### src/rtl/wb_reg_bank_if.sv
// Wishbone classic (pipelined-ack) bus bundle for wb_reg_bank.
// Signal names keep the slave-side _i/_o suffixes so the bus reads like the port list.
// Handshake: a request is one cycle with cyc & stb high; the slave answers with exactly one
// of ack/err one cycle later, and stall is high only while a request waits for its termination.
interface wb_reg_bank_if #(
    parameter int ADR_W = 4
);
    logic             wb_cyc_i;
    logic             wb_stb_i;
    logic             wb_we_i;
    logic [ADR_W-1:0] wb_adr_i;
    logic [3:0]       wb_sel_i;
    logic [31:0]      wb_dat_i;
    logic             wb_ack_o;
    logic             wb_err_o;
    logic             wb_rty_o;
    logic             wb_stall_o;
    logic [31:0]      wb_dat_o;

    modport slave (
        input  wb_cyc_i, wb_stb_i, wb_we_i, wb_adr_i, wb_sel_i, wb_dat_i,
        output wb_ack_o, wb_err_o, wb_rty_o, wb_stall_o, wb_dat_o
    );

    modport master (
        output wb_cyc_i, wb_stb_i, wb_we_i, wb_adr_i, wb_sel_i, wb_dat_i,
        input  wb_ack_o, wb_err_o, wb_rty_o, wb_stall_o, wb_dat_o
    );
endinterface

### src/rtl/wb_reg_bank.sv
// Wishbone register bank: NREGS registers of DATA_W bits with preset values,
// byte-lane write masking, one-cycle write strobes and optional read-only slots
// that return a fabric input. Unmapped word addresses terminate with err.
module wb_reg_bank #(
    parameter int                      NREGS   = 4,
    parameter int                      DATA_W  = 32,
    parameter int                      ADR_W   = 4,
    parameter logic [NREGS*DATA_W-1:0] PRESET  = '0,
    parameter logic [NREGS-1:0]        RO_MASK = '0
) (
    input  logic                      clk_i,
    input  logic                      rst_n_i,
    wb_reg_bank_if.slave              wb,
    output logic [NREGS*DATA_W-1:0]   regs_o,
    output logic [NREGS-1:0]          wstrb_o,
    input  logic [NREGS*DATA_W-1:0]   ro_i
);
    localparam int IDX_W = ADR_W - 2;

    logic              en;
    logic              rd_req;
    logic              wr_req;
    logic              rip;
    logic              wip;
    logic [IDX_W-1:0]  rd_idx;
    logic              rd_mapped;
    logic [31:0]       rd_dat;
    logic              rd_ack_q;
    logic              rd_err_q;
    logic              rd_term;
    logic [31:0]       dat_q;

    logic              wr_req_d0;
    logic [31:0]       wr_dat_d0;
    logic [IDX_W-1:0]  wr_idx_d0;
    logic [3:0]        wr_sel_d0;
    logic              wr_mapped;
    logic              wr_ack;
    logic              wr_err;
    logic [31:0]       wr_mask;
    logic [31:0]       wr_old32;
    logic [31:0]       wr_new32;
    logic [NREGS-1:0]  wr_hit;

    logic [DATA_W-1:0] regs_q [NREGS];
    logic [NREGS-1:0]  wstrb_q;

    // Address low bits, lanes above DATA_W and ro_i of RW slots carry no information here.
    logic              unused_bits;
    assign unused_bits = ^{wb.wb_adr_i[1:0], wr_new32, ro_i};

    assign en        = wb.wb_cyc_i & wb.wb_stb_i;
    assign rd_req    = en & ~wb.wb_we_i & ~rip;
    assign wr_req    = en & wb.wb_we_i & ~wip;
    assign rd_idx    = wb.wb_adr_i[ADR_W-1:2];
    assign rd_mapped = (int'(rd_idx) < NREGS);
    assign rd_term   = rd_ack_q | rd_err_q;

    assign wr_mapped = (int'(wr_idx_d0) < NREGS);
    assign wr_ack    = wr_req_d0 & wr_mapped;
    assign wr_err    = wr_req_d0 & ~wr_mapped;

    assign wb.wb_ack_o   = rd_ack_q | wr_ack;
    assign wb.wb_err_o   = rd_err_q | wr_err;
    assign wb.wb_rty_o   = 1'b0;
    assign wb.wb_stall_o = ~(wb.wb_ack_o | wb.wb_err_o) & en;
    assign wb.wb_dat_o   = dat_q;
    assign wstrb_o       = wstrb_q;

    // Read data mux: RW slots return the register, RO slots the fabric input, unmapped returns 0.
    always_comb begin
        rd_dat = '0;
        for (int k = 0; k < NREGS; k++) begin
            if (int'(rd_idx) == k) begin
                if (RO_MASK[k]) rd_dat[DATA_W-1:0] = ro_i[k*DATA_W +: DATA_W];
                else            rd_dat[DATA_W-1:0] = regs_q[k];
            end
        end
    end

    // Byte-lane merge of the pending write into the addressed register's current value.
    always_comb begin
        wr_old32 = '0;
        wr_hit   = '0;
        for (int b = 0; b < 4; b++) begin
            wr_mask[8*b +: 8] = {8{wr_sel_d0[b]}};
        end
        for (int k = 0; k < NREGS; k++) begin
            if (int'(wr_idx_d0) == k) begin
                wr_old32[DATA_W-1:0] = regs_q[k];
                wr_hit[k]            = wr_req_d0 & ~RO_MASK[k];
            end
        end
        wr_new32 = (wr_old32 & ~wr_mask) | (wr_dat_d0 & wr_mask);
    end

    // Visible register values; read-only slots present 0.
    always_comb begin
        regs_o = '0;
        for (int k = 0; k < NREGS; k++) begin
            regs_o[k*DATA_W +: DATA_W] = RO_MASK[k] ? '0 : regs_q[k];
        end
    end

    // Handshake flags, read termination/data and the write capture stage.
    always_ff @(posedge clk_i or negedge rst_n_i) begin
        if (!rst_n_i) begin
            rip       <= 1'b0;
            wip       <= 1'b0;
            rd_ack_q  <= 1'b0;
            rd_err_q  <= 1'b0;
            dat_q     <= '0;
            wr_req_d0 <= 1'b0;
            wr_dat_d0 <= '0;
            wr_idx_d0 <= '0;
            wr_sel_d0 <= '0;
        end else begin
            // Termination clears a flag with priority so a held strobe re-issues only after it.
            rip       <= rd_term   ? 1'b0 : (rd_req ? 1'b1 : rip);
            wip       <= wr_req_d0 ? 1'b0 : (wr_req ? 1'b1 : wip);
            rd_ack_q  <= rd_req & rd_mapped;
            rd_err_q  <= rd_req & ~rd_mapped;
            if (rd_req) dat_q <= rd_dat;
            wr_req_d0 <= wr_req;
            if (wr_req) begin
                wr_dat_d0 <= wb.wb_dat_i;
                wr_idx_d0 <= wb.wb_adr_i[ADR_W-1:2];
                wr_sel_d0 <= wb.wb_sel_i;
            end
        end
    end

    // Register storage and the one-cycle write strobe that accompanies each new value.
    always_ff @(posedge clk_i or negedge rst_n_i) begin
        if (!rst_n_i) begin
            for (int k = 0; k < NREGS; k++) begin
                regs_q[k] <= PRESET[k*DATA_W +: DATA_W];
            end
            wstrb_q <= '0;
        end else begin
            wstrb_q <= wr_hit;
            for (int k = 0; k < NREGS; k++) begin
                if (wr_hit[k]) regs_q[k] <= wr_new32[DATA_W-1:0];
            end
        end
    end
endmodule
### src/flat_wrapper.sv
// flat-port wrapper written by rule: the top's interface ports become plain ports
module wb_reg_bank_flat 
#(
    parameter int                      NREGS   = 4,
    parameter int                      DATA_W  = 32,
    parameter int                      ADR_W   = 4,
    parameter logic [NREGS*DATA_W-1:0] PRESET  = '0,
    parameter logic [NREGS-1:0]        RO_MASK = '0
)
  (clk_i, rst_n_i, regs_o, wstrb_o, ro_i, wb_wb_cyc_i, wb_wb_stb_i, wb_wb_we_i, wb_wb_adr_i, wb_wb_sel_i, wb_wb_dat_i, wb_wb_ack_o, wb_wb_err_o, wb_wb_rty_o, wb_wb_stall_o, wb_wb_dat_o);
  wb_reg_bank_if #(.ADR_W(ADR_W)) wb_i ();
  input  logic clk_i;
  input  logic rst_n_i;
  output logic [NREGS*DATA_W-1:0] regs_o;
  output logic [NREGS-1:0] wstrb_o;
  input  logic [NREGS*DATA_W-1:0] ro_i;
  input wire logic [$bits(wb_i.wb_cyc_i)-1:0] wb_wb_cyc_i;
  input wire logic [$bits(wb_i.wb_stb_i)-1:0] wb_wb_stb_i;
  input wire logic [$bits(wb_i.wb_we_i)-1:0] wb_wb_we_i;
  input wire logic [$bits(wb_i.wb_adr_i)-1:0] wb_wb_adr_i;
  input wire logic [$bits(wb_i.wb_sel_i)-1:0] wb_wb_sel_i;
  input wire logic [$bits(wb_i.wb_dat_i)-1:0] wb_wb_dat_i;
  output wire logic [$bits(wb_i.wb_ack_o)-1:0] wb_wb_ack_o;
  output wire logic [$bits(wb_i.wb_err_o)-1:0] wb_wb_err_o;
  output wire logic [$bits(wb_i.wb_rty_o)-1:0] wb_wb_rty_o;
  output wire logic [$bits(wb_i.wb_stall_o)-1:0] wb_wb_stall_o;
  output wire logic [$bits(wb_i.wb_dat_o)-1:0] wb_wb_dat_o;
  assign wb_i.wb_cyc_i = wb_wb_cyc_i;
  assign wb_i.wb_stb_i = wb_wb_stb_i;
  assign wb_i.wb_we_i = wb_wb_we_i;
  assign wb_i.wb_adr_i = wb_wb_adr_i;
  assign wb_i.wb_sel_i = wb_wb_sel_i;
  assign wb_i.wb_dat_i = wb_wb_dat_i;
  assign wb_wb_ack_o = wb_i.wb_ack_o;
  assign wb_wb_err_o = wb_i.wb_err_o;
  assign wb_wb_rty_o = wb_i.wb_rty_o;
  assign wb_wb_stall_o = wb_i.wb_stall_o;
  assign wb_wb_dat_o = wb_i.wb_dat_o;
  wb_reg_bank #(.NREGS(NREGS), .DATA_W(DATA_W), .ADR_W(ADR_W), .PRESET(PRESET), .RO_MASK(RO_MASK)) u_core (.clk_i(clk_i), .rst_n_i(rst_n_i), .wb(wb_i), .regs_o(regs_o), .wstrb_o(wstrb_o), .ro_i(ro_i));
endmodule
### config.mk
export PLATFORM = ihp-sg13g2
export DESIGN_NAME = wb_reg_bank_flat
export DESIGN_NICKNAME = d
export VERILOG_FILES = /design/src/rtl/wb_reg_bank_if.sv /design/src/rtl/wb_reg_bank.sv /design/src/flat_wrapper.sv
export SDC_FILE = /design/constraint.sdc
export NUM_CORES = 1
export LEC_CHECK = 0
export ABC_AREA = 1
export BUFFER_PORTS_ARGS = -buffer_cell sg13g2_buf_2
export CAP_MARGIN = 20
export CORE_ASPECT_RATIO = 1.1
export CORE_MARGIN = 22
export CORE_UTILIZATION = 35
export CTS_CLUSTER_SIZE = 8
export DETAILED_ROUTE_END_ITERATION = 7
export PLACE_DENSITY_LB_ADDON = 0.12
export SYNTH_ARGS = -nofsm -noshare
export SYNTH_HDL_FRONTEND = slang
export SYNTH_SLANG_ARGS = --single-unit
export TNS_END_PERCENT = 1
### constraint.sdc
create_clock -name clk_i -period 1 [get_ports clk_i]
set_input_delay 0.1 -clock clk_i [delete_from_list [all_inputs] [get_ports clk_i]]
set_output_delay 0.1 -clock clk_i [all_outputs]
set_load 0.02 [all_outputs]
# Word-level counts from Yosys, hierarchy flattened
# Index checks and enable logic that the tools add are counted.
# W data, S select, Z words.
classes:
  n_bitwise: 15
  n_mux: 16
  eq_ne: 6
  reduce_logical: 4
ops:
  columns: ["operator", "n"]
  rows:
  - ["$mux W32", 8]
  - ["$and A32 B32 Y32", 2]
  - ["$not A32 Y32", 1]
  - ["$or A32 B32 Y32", 1]
  - ["$eq A2 B2 Y1 const B", 4]
  - ["$mux W1", 8]
  - ["$and A1 B1 Y1", 6]
  - ["$eq A2 B1 Y1 const B", 2]
  - ["$logic_not A2 Y1", 2]
  - ["$not A1 Y1", 4]
  - ["$reduce_bool A2 Y1", 2]
  - ["$or A1 B1 Y1", 1]
totals:
  out_inout_bits: 168
  inputBits: 173
  elab_cells: 54
  register_bits: 206

# Depth between registers and ports, before layout
# Gate-level depths: netlist of the first run.
logic_depth:
  word_depth: 7
  mapped_depth: 10
  ltp_nobuf: 8

# Worst setup path after synthesis of the first run
# No wires, ideal clock.
synth_path:
  path_type: "reg-to-reg"
  from: "reg u_core.wr_idx_d0[1]"
  to: "reg u_core.regs_q (netlist bit u_core.regs_o[42])"
  slack_ps: 51
  arrival_time_ps: 831
  stages_incl_launch_ff: 10
  setup_time_ps: 117
  t_required_ps: 883
  period_less_slack_ps: 949
  path_buffers: 2
  path_cell_list: "dfrbpq_1 buf_16 nor2_2 buf_8 nand2_2 nand2_2 nor2b_2 nand2_2 nand3_1 nand2_1"
synth_via:
  elab_chain_cells: 7
  elab_cells_between_ends: 11
  classes_between: "eq/ne: 3; mux: 5; bitwise: 2; reduce/logical: 1"
synth_lines:
  columns: ["element", "line_no", "text"]
  rows:
  - ["start, declared", "wb_reg_bank.sv:35", "logic [IDX_W-1:0] wr_idx_d0;"]
  - ["start signal, assigned", "wb_reg_bank.sv:127", "wr_idx_d0 <= wb.wb_adr_i[ADR_W-1:2];"]
  - ["$logic_not A2 Y1", "wb_reg_bank.sv:89", "if (int'(wr_idx_d0) == k) begin"]
  - ["$mux W32 (4 in series)", "wb_reg_bank.sv:89", null]
  - ["$and A32 B32 Y32", "wb_reg_bank.sv:94", "wr_new32 = (wr_old32 & ~wr_mask) | (wr_dat_d0 & wr_mask);"]
  - ["$or A32 B32 Y32", "wb_reg_bank.sv:94", null]
  - ["end signal, assigned by index", "wb_reg_bank.sv:137", "regs_q[k] <= PRESET[k*DATA_W +: DATA_W];"]
  - ["end signal, assigned by index", "wb_reg_bank.sv:143", "if (wr_hit[k]) regs_q[k] <= wr_new32[DATA_W-1:0];"]
  - ["end, declared", "wb_reg_bank.sv:45", "logic [DATA_W-1:0] regs_q [NREGS];"]
# Several ways; a longest one is shown, not always the timed one.
# A chain may end at the register's enable or synchronous reset.

# Final worst setup path of the first run
layout_path:
  from: "reg u_core.wr_idx_d0[1]"
  to: "reg u_core.regs_q (netlist bit u_core.regs_o[65])"
# Same word-level chain as after synthesis.

==> results_dict.tcl, run 1 <==
set metrics [dict create \
    outcome "complete, but fails checks" \
    violations "setup timing" \
    rsz0062_at_grt "true" \
    synthCells 1334 \
    core_um2 55500 \
    drv_fanout 0 \
    finalHoldViolCount 0 \
    drv_slew 0 \
    synth_comb_area_leader "simple AND/OR/NAND/NOR gates" \
    fin_area_um2 25800 \
    hold_path.class "input pin to flop" \
    die_y_um 293 \
    layout.nets 1909 \
    rows 65 \
    max_cap_viol_count 0 \
    clock_latency_ns 0.31 \
    worstPathRequired_ns 1.19 \
    die_area_um2 79300 \
    h-tree-depth 2 \
    avgSynthCellArea_um2 14.8 \
    cts_tree "built" \
    synthSimpleGateAreaFrac 0.367 \
    worstSetupEndpointType "flop" \
    cp_max_fo 7 \
    routedWlPerCell_um 34.0 \
    synth-main-ff-cell "dfrbpq_1" \
    synth_area_leaders "dfrbpq_1 51%, nand2_1 20%, nand3_1 7.7%" \
    clkSinkCount 206 \
    final.fill_count 3415 \
    power.density_nw_per_um2 1280 \
    cts_buffers 31 \
    post-synth-top-count-cell "nand2_1" \
    viasPerCell 5.85 \
    ys_seq_elements 206 \
    timing.final.crit_share 1.05 \
    finalSetupViolCount 66 \
    synthMuxAreaShare 0.00368 \
    max_slew_margin 0.892 \
    ir_drop_mv 40.3 \
    first_pass_iters 5 \
    cts.path.max_buffers 3 \
    drive_above_1_share 0.299 \
    ys_types 24 \
    post-route-util 0.464 \
    holdCritStartpoint "wb_wb_cyc_i" \
    synth_xor_xnor_area_share 0 \
    wl_metal2_um 30400 \
    track_usage 0.0964 \
    ios 341 \
    period_minus_slack_ns 1.05 \
    r2r-start "u_core.wr_idx_d0[1]" \
    arrival_ns 1.24 \
    yosys.area.top_type "dfrbpq_1" \
    wl_metal3_um 27100 \
    reg2reg_depth 9 \
    antennaDiodeCount 0 \
    whs_path_depth 5 \
    worst_pin_slew_ns 0.270 \
    grt-ovfl-total 0 \
    cp-start-kind "flop" \
    fmax_mhz 951 \
    ant_nets 0 \
    critPathKind "flop to flop" \
    hpwl_um 45600 \
    grt_pass1_vias 10383 \
    totalWireLength_um 59000 \
    synth_compound_area_frac 0.0423 \
    ys_top_cells_by_count "531 x nand2_1, 206 x dfrbpq_1, 167 x nand3_1, 76 x nand2_2, 57 x inv_1" \
    syn_to_final_growth_pct 30.7 \
    dieWidth_um 270 \
    metal4_length_um 1500 \
    place_area_um2 23400 \
    start_util 0.355 \
    netlist.area_leader.share 0.511 \
    grt_antenna_before_repair 0 \
    layout_setup_ws_ns -0.0518 \
    io_buffers 208 \
    layoutNonFillerInstCount 1737 \
    place_congestion 0.525 \
    syn_area_um2 19700 \
    p_leak_nw 2030 \
    num_vias 10170 \
    clk_pin_slew_ns 0.03 \
    cts_root_buf "buf_8" \
    cp-startpoint "u_core.wr_idx_d0[1]" \
    tap_cells 0 \
    grt_max_degree 9 \
    finalClockSkew_ns 0.00927 \
    rrSetupSlack_ns -0.05 \
    yosys_warnings 1 \
    grt_pass1_wl_um 84800 \
    placedCellCount 1659 \
    drc_errors 0 \
    ys_seq_area_frac 0.511 \
    total_power_mw 33.1 \
    initialDrtViolationCount 462 \
]
critical path, cell delays in order (launching register included):
cell and delay [ns]:
dfrbpq_2 0.21, inv_2 0.04, nor2_2 0.15, inv_4 0.05, nor2_2 0.09, buf_8 0.11
buf_16 0.08, buf_16 0.07, nand3_1 0.09, nand2_1 0.04
layer usage:
metal / GRT usage / up-vias / part of all wire
Metal4: 0 / 0 / 0.025
Metal1: - / 5241 / -
Metal2: 0.233 / 4729 / 0.52
Metal5: 0 / - / 0
Metal3: 0.160 / 200 / 0.46
sequential cells by signal, indices dropped and copies added, names as in the netlist:
register	count
u_core.regs_o	128
u_core.wb.wb_dat_o	32
u_core.wr_dat_d0	32
u_core.wr_sel_d0	4
u_core.wstrb_o	4
u_core.wr_idx_d0	2
u_core.rd_ack_q	1
u_core.rip	1
u_core.wip	1
u_core.wr_req_d0	1
per-stage QoR:
step / setup slack [ns] / setup TNS [ns] / hold WS [ns]
after floorplan: 0.0514 / 0 / 0.197
after global placement: -0.121 / -8.97 / 0.235
after detailed placement: -0.143 / -11.03 / 0.238
after global routing: -0.129 / -9.89 / 0.0807
after CTS: -0.0401 / -1.37 / 0.0615
final: -0.0518 / -1.01 / 0.0792
cells by family (layout without fill, tap and decap cells):
family                 after synthesis  in the layout
and+or+nand+nor                    881            881
other                                1              2
muxes                                4              4
DFF                                206            206
buffers and inverters              150            552
AOI/OAI and AO/OA                   92             92
layout by cell type (no fill, tap or decap), types with 5 or more instances in the layout:
master	Yosys	routed
nor2_2	5	6
buf_16	1	38
nand4_1	20	20
buf_4	26	22
inv_1	57	56
inv_2	6	5
buf_1	14	52
o21ai_1	46	46
nor2b_1	24	24
dlygate4sd3_1	0	38
nand2_1	531	524
nand2_2	76	83
nor2b_2	20	20
nor3_1	13	13
nor2_1	24	23
buf_2	30	266
buf_8	13	69
nand3_1	167	167
dfrbpq_1	206	203
a21oi_1	46	45
where the power goes:
part / internal [mW] / switching, mW
clock: 4.41 / 2.51
sequential: 14.7 / 1.74
combinational: 3.99 / 5.69
path summary, 6_finish.rpt:
kind / to
max in group asynchronous: u_core.regs_o[124]
min reg2reg: u_core.rip
max reg2reg: u_core.regs_o[65]
min: u_core.wip
max: u_core.regs_o[65]
min in group asynchronous: u_core.wr_dat_d0[21]
timing repair:
item,in CTS,in global routing
setup endpoints to repair,130,136
endpoints found under the hold margin,38,0
hold buffers,38,0
pin swaps,4,7
setup buffers,6,0
gates resized for setup,26,18
cell type report:
cell class | instances | area [um^2] | share of cell area
tie | 2 | 14.5 | 0.000563
clock buffer | 33 | 1390 | 0.0538
timing repair buffer | 452 | 5690 | 0.221
multi-input combinational | 977 | 8180 | 0.317
sequential | 206 | 10100 | 0.391
clock inverter | 1 | 7.26 | 0.000281
inverter | 66 | 414 | 0.0160
(Power assumes the default switching activity.)
==> run 2, diff against run 1 <==
--- a/config.mk
+++ b/config.mk
@@ -8,6 +8,8 @@
 export ABC_AREA = 1
 export BUFFER_PORTS_ARGS = -buffer_cell sg13g2_buf_2
 export CAP_MARGIN = 20
+export CELL_PAD_IN_SITES_DETAIL_PLACEMENT = 1
+export CELL_PAD_IN_SITES_GLOBAL_PLACEMENT = 1
 export CORE_ASPECT_RATIO = 1.1
 export CORE_MARGIN = 22
 export CORE_UTILIZATION = 35
==> run 2 against run 1 <==
- the run still ends with setup timing unresolved
- register-to-register slack worse by 0.02 ns
- fmax is 2.2% lower
- core utilization hardly changed
- critical endpoint is now u_core.regs_o[12]
==> results_dict.tcl, run 2 (synthesis gave the netlist of run 1 again) <==
set metrics [dict create \
    mostFrequentLayoutCell "nand2_1" \
    drive_above_1_share 0.308 \
    p_sw_frac 0.304 \
    core_um2 55500 \
    holdWs_ns 0.0788 \
    slowest_stage "dfrbpq_2" \
    wl_metal2_um 32200 \
    antennaDiodeCount 0 \
    final.fill_count 3855 \
    critPathKind "flop to flop" \
    finalClockSkew_ns 0.00823 \
    power_frac_seq 0.496 \
    syn_to_final_growth_pct 30.6 \
    period_minus_slack_ns 1.08 \
    metal4_length_um 733 \
    layoutNonFillerInstCount 1743 \
    max_slew_margin 0.911 \
    place_congestion 0.527 \
    p_int_mw 23.2 \
    h-tree-depth 2 \
    finalSetupViolCount 126 \
    hpwl_um 47400 \
    finalHoldViolCount 0 \
    worst_pin_slew_ns 0.223 \
    highest_layer "Metal4" \
    layout.nets 1915 \
    grt_pass1_vias 10799 \
    ios 341 \
    wl_metal3_um 27600 \
    worstSetupEndpointType "flop" \
    layout_setup_ws_ns -0.0753 \
    post-route-util 0.464 \
    hold_path.class "input pin to asynchronous set/reset pin" \
    viasPerCell 5.82 \
    placedCellCount 1660 \
    timing.final.crit_share 1.08 \
    netSwitchingPower_mw 10.1 \
    tap_cells 0 \
    cts_tree "built" \
    largest_reg_flops 128 \
    routedWlPerCell_um 34.7 \
    io_buffers 208 \
    cts.path.max_buffers 3 \
    drv_slew 0 \
    start_util 0.355 \
    critPathMaxStageDelay_ns 0.26 \
    clkSinkCount 206 \
    p_leak_nw 1900 \
    clock_latency_ns 0.31 \
    max_cap_viol_count 0 \
    die_y_um 293 \
    arrival_ns 1.26 \
    cp-start-kind "flop" \
    grt_antenna_before_repair 0 \
    fmax_mhz 930 \
    first_pass_iters 4 \
    initialDrtViolationCount 426 \
    comb_power_share 0.297 \
    drv_fanout 0 \
    track_usage 0.0990 \
    outcome "complete, but fails checks" \
    rsz0062_at_grt "true" \
    cp_max_fo 8 \
    ant_nets 0 \
    drc_errors 0 \
    cp_num_buf_inv 3 \
    cpLargestDelayFamily "simple AND/OR/NAND/NOR gates" \
    power.density_nw_per_um2 1290 \
    ir_drop_mv 46.7 \
    rows 65 \
    grt_pass1_wl_um 87700 \
    clk_pin_slew_ns 0.03 \
    num_vias 10139 \
    cts_buffers 31 \
    worstPathRequired_ns 1.19 \
    grt-ovfl-total 0 \
    violations "setup timing" \
    path_cells "buf_8 > nand2_2 > inv_4 > buf_16 > nand2_1 > nor2b_2 > nand2_2 > nand3_1 > nand2_1" \
    p_clk_frac 0.207 \
    cts_root_buf "buf_8" \
    dieWidth_um 270 \
    grt_max_degree 9 \
    totalWireLength_um 60500 \
    mostFrequentLayoutCells "520 x nand2_1, 264 x buf_2, 203 x dfrbpq_1, 167 x nand3_1, 87 x nand2_2" \
    die_area_um2 79300 \
]
[run 2: cell count changes in the layout (fill, tap and decap cells not counted), sizes merged]
cell | previous run | this run
buf | 447 | 452
dlygate4sd3 | 38 | 39
[run 2: repair_timing]
item                       CTS  global route
gates cloned                 0             0
hold buffers                39             0
setup buffers                3             7
hold endpoints to repair    39             0
pin swaps                    2             6
setup endpoints to repair  132           138
gates resized for setup     40            40
[run 2: layer usage]
layer	vias to the layer above	GRT usage
Metal1	5251	-
Metal2	4767	0.241
Metal3	121	0.163
Metal4	0	0
Metal5	-	0
[run 2: worst reg2reg max path, stage delays in order, from the launching register on]
cell      delay, ns
dfrbpq_2       0.26
buf_8          0.11
nand2_2        0.08
inv_4          0.07
buf_16         0.10
nand2_1        0.05
nor2b_2        0.09
nand2_2        0.05
nand3_1        0.10
nand2_1        0.05
[run 2: layout make-up]
| cell class | instances | area [um^2] | area share |
|---|---|---|---|
| flip-flops and latches | 206 | 10100 | 0.392 |
| multi-input cells | 977 | 8220 | 0.319 |
| repair buffers | 458 | 5630 | 0.218 |
| clock buffers | 33 | 1390 | 0.0538 |
| inverters | 66 | 437 | 0.0170 |
| tie cells | 2 | 14.5 | 0.000563 |
| clock inverters | 1 | 7.26 | 0.000281 |
[run 2: worst paths after layout]
| check | slack, ns | depth (start not counted) | end | start |
|---|---|---|---|---|
| max | -0.08 | 9 | u_core.regs_o[12] | u_core.wr_idx_d0[0] |
| min | 0.08 | 2 | u_core.wb.wb_dat_o[19] | rst_n_i |
| max reg2reg | -0.08 | 9 | u_core.regs_o[12] | u_core.wr_idx_d0[0] |
| min reg2reg | 0.25 | 1 | u_core.rip | u_core.rd_ack_q |
| max in group asynchronous | 0.56 | 4 | u_core.rd_ack_q | rst_n_i |
| min in group clk_i | 0.11 | 5 | u_core.wip | wb_wb_cyc_i |
[run 2: stage by stage]
| step | cell area, um^2 | setup WS [ns] | TNS [ns] | power [mW] |
|---|---|---|---|---|
| floorplan | 19800 | 0.0514 | 0 | 21.5 |
| global placement | 23200 | -0.107 | -8.59 | 25.9 |
| detailed placement | 23200 | -0.173 | -15.31 | 26.1 |
| CTS | 25500 | -0.0348 | -1.29 | 33.3 |
| global route | 25800 | -0.156 | -13.30 | 34.9 |
| finish | 25800 | -0.0753 | -4.09 | 33.3 |
[run 2: power by group through the flow]
stage	combinational [mW]	clock, mW	sequential (mW)
floorplan	4.50	0	17.0
global placement	9.35	0	16.6
detailed placement	9.51	0	16.6
finish	9.91	6.89	16.5
CTS	9.79	6.98	16.5
global route	10.9	7.27	16.8
==> run 3, diff against run 2 <==
--- a/config.mk
+++ b/config.mk
@@ -12,7 +12,7 @@
 export CELL_PAD_IN_SITES_GLOBAL_PLACEMENT = 1
 export CORE_ASPECT_RATIO = 1.1
 export CORE_MARGIN = 22
-export CORE_UTILIZATION = 35
+export CORE_UTILIZATION = 37
 export CTS_CLUSTER_SIZE = 8
 export DETAILED_ROUTE_END_ITERATION = 7
 export PLACE_DENSITY_LB_ADDON = 0.12
==> run 3 against run 2 <==
- the run still ends with setup timing unresolved
- combinational power decreased by 0.9%
- critical endpoint is now u_core.regs_o[61]
- sequential share of layout area decreased by 0.25 points
- final cell count unchanged
- worst hold slack got worse by 0.036 ns
- via count increased by 0.78%
- non-clock buffer count unchanged
- routed wire length decreased by 0.61%
- highest routed layer unchanged
- sequential power about the same
- design area increased by 0.65%
==> results_dict.tcl, run 3 (synthesis gave the netlist of run 1 again) <==
set metrics [dict create \
    slowest_stage "dfrbpq_2" \
    grt_max_degree 9 \
    num_vias 10218 \
    drv_fanout 0 \
    fin_setup_tns_ns -2.83 \
    grt_antenna_before_repair 0 \
    clk_pin_slew_ns 0.03 \
    viasPerCell 5.86 \
    mostFrequentLayoutCells "529 x nand2_1, 256 x buf_2, 203 x dfrbpq_1, 167 x nand3_1, 90 x buf_8" \
    holdWs_ns 0.0431 \
    cpLargestDelayFamily "simple AND/OR/NAND/NOR gates" \
    path_common_cell "nand2_1" \
    die_area_um2 75700 \
    layout.nets 1915 \
    tap_cells 0 \
    rrSetupSlack_ns -0.07 \
    dieWidth_um 264 \
    finalHoldViolCount 0 \
    path_cells "inv_2 > nor2_2 > buf_4 > nand2_1 > nor2b_2 > nand2_2 > nand3_1 > nand2_1" \
    die_y_um 286 \
    p_leak_nw 1700 \
    cp_num_buf_inv 2 \
    outcome "complete, but fails checks" \
    worstSetupEndpointType "flop" \
    hold_path.class "input pin to flop" \
    period_minus_slack_ns 1.07 \
    cp-start-kind "flop" \
    hpwl_um 46900 \
    endpoint "u_core.regs_o[61]" \
    clock_latency_ns 0.32 \
    mostFrequentLayoutCell "nand2_1" \
    r2r-end "u_core.regs_o[61]" \
    cp_max_fo 7 \
    rows 63 \
    place_ws_ns -0.166 \
    worstPathRequired_ns 1.19 \
    core_um2 52400 \
    ios 341 \
    place_congestion 0.521 \
    cp-startpoint "u_core.wr_idx_d0[1]" \
    start_util 0.377 \
    first_pass_iters 4 \
    final.fill_count 3596 \
    post-route-util 0.496 \
    routedWlPerCell_um 34.5 \
    syn_to_final_growth_pct 31.5 \
    grt_pass1_wl_um 87200 \
    drc_errors 0 \
    worst_pin_slew_ns 0.238 \
    io_buffers 208 \
    violations "setup timing" \
    drv_slew 0 \
    track_usage 0.103 \
    r2r-start "u_core.wr_idx_d0[1]" \
    initialDrtViolationCount 499 \
    max_cap_viol_count 0 \
    cts_root_buf "buf_8" \
    critPathKind "flop to flop" \
    crit_cells 8 \
    clkSinkCount 206 \
    finalSetupViolCount 114 \
    grt_pass1_vias 10754 \
    arrival_ns 1.27 \
    layout_setup_ws_ns -0.0733 \
    rsz0062_at_grt "true" \
    timing.final.crit_share 1.07 \
    cts_buffers 31 \
    fmax_mhz 932 \
    reg2reg_depth 8 \
    max_slew_margin 0.905 \
    h-tree-depth 2 \
    finalClockSkew_ns 0.0118 \
    critPathMaxStageDelay_ns 0.23 \
    ir_drop_mv 33.6 \
    power.density_nw_per_um2 1280 \
    cts_tree "built" \
    totalWireLength_um 60100 \
    cts.path.max_buffers 3 \
    antennaDiodeCount 0 \
    drive_above_1_share 0.305 \
    grt-ovfl-total 0 \
    ant_nets 0 \
    largest_reg_flops 128 \
]
[run 3: changes by cell type in the layout (fill, tap and decap cells not counted), sizes merged]
| cell | before | now |
|---|---|---|
| buf | 452 | 453 |
| dlygate4sd3 | 39 | 38 |
[run 3: area by class of cell]
cell class	count	area [um^2]	area share
Multi-Input combinational cell	977	8200	0.316
Clock inverter	1	7.26	0.000280
Tie cell	2	14.5	0.000559
Clock buffer	33	1390	0.0535
Sequential cell	206	10100	0.389
Timing Repair Buffer	458	5840	0.225
Inverter	66	410	0.0158
[run 3: power by group]
part / internal (mW) / switching, mW
registers: 14.7 / 1.81
clock network: 4.41 / 2.53
logic: 4.05 / 5.78
total: 23.2 / 10.1
[run 3: stage by stage]
stage          total power, mW  instance area [um^2]  instances
2_1_floorplan             21.5                 19800       1335
5_1_grt                   34.8                 26000       1743
3_3_place_gp              26.0                 23600       1664
3_5_place_dp              26.2                 23600       1664
4_1_cts                   33.4                 25800       1743
6_report                  33.3                 26000       1743
[run 3: how the worst min path moves through the flow]
| stage | start | end | depth (start not counted) |
|---|---|---|---|
| after global routing | wb_wb_adr_i[3] | u_core.wr_idx_d0[1] | 3 |
| after detailed placement | u_core.rd_ack_q | u_core.rip | 1 |
| final | wb_wb_adr_i[3] | u_core.wr_idx_d0[1] | 3 |
| after floorplan | rst_n_i | u_core.rd_ack_q | 0 |
| after CTS | wb_wb_adr_i[3] | u_core.wr_idx_d0[1] | 3 |
| after global placement | u_core.rd_ack_q | u_core.rip | 1 |
[run 3: timing repair]
action	CTS	global route
pin swaps	6	8
setup buffers	7	0
endpoints found under the hold margin	38	0
endpoints found under the setup margin	132	145
hold buffers	38	0
resized for setup	23	23
[run 3: worst min-delay path, delay by kind of cell]
kind                   cells  cell delay, ns
AO/OA/AOI/OAI              1            0.06
buffers and inverters      1            0.10
AND/OR/NAND/NOR            1            0.06
[run 3: metal layers]
metal | vias to the layer above | share of wire | wire length [um] | global-route usage
Metal5 | - | 0 | 0 | 0
Metal1 | 5267 | - | - | -
Metal4 | 0 | 0.019 | 1120 | 0.00110
Metal2 | 4810 | 0.52 | 31300 | 0.250
Metal3 | 141 | 0.46 | 27700 | 0.170
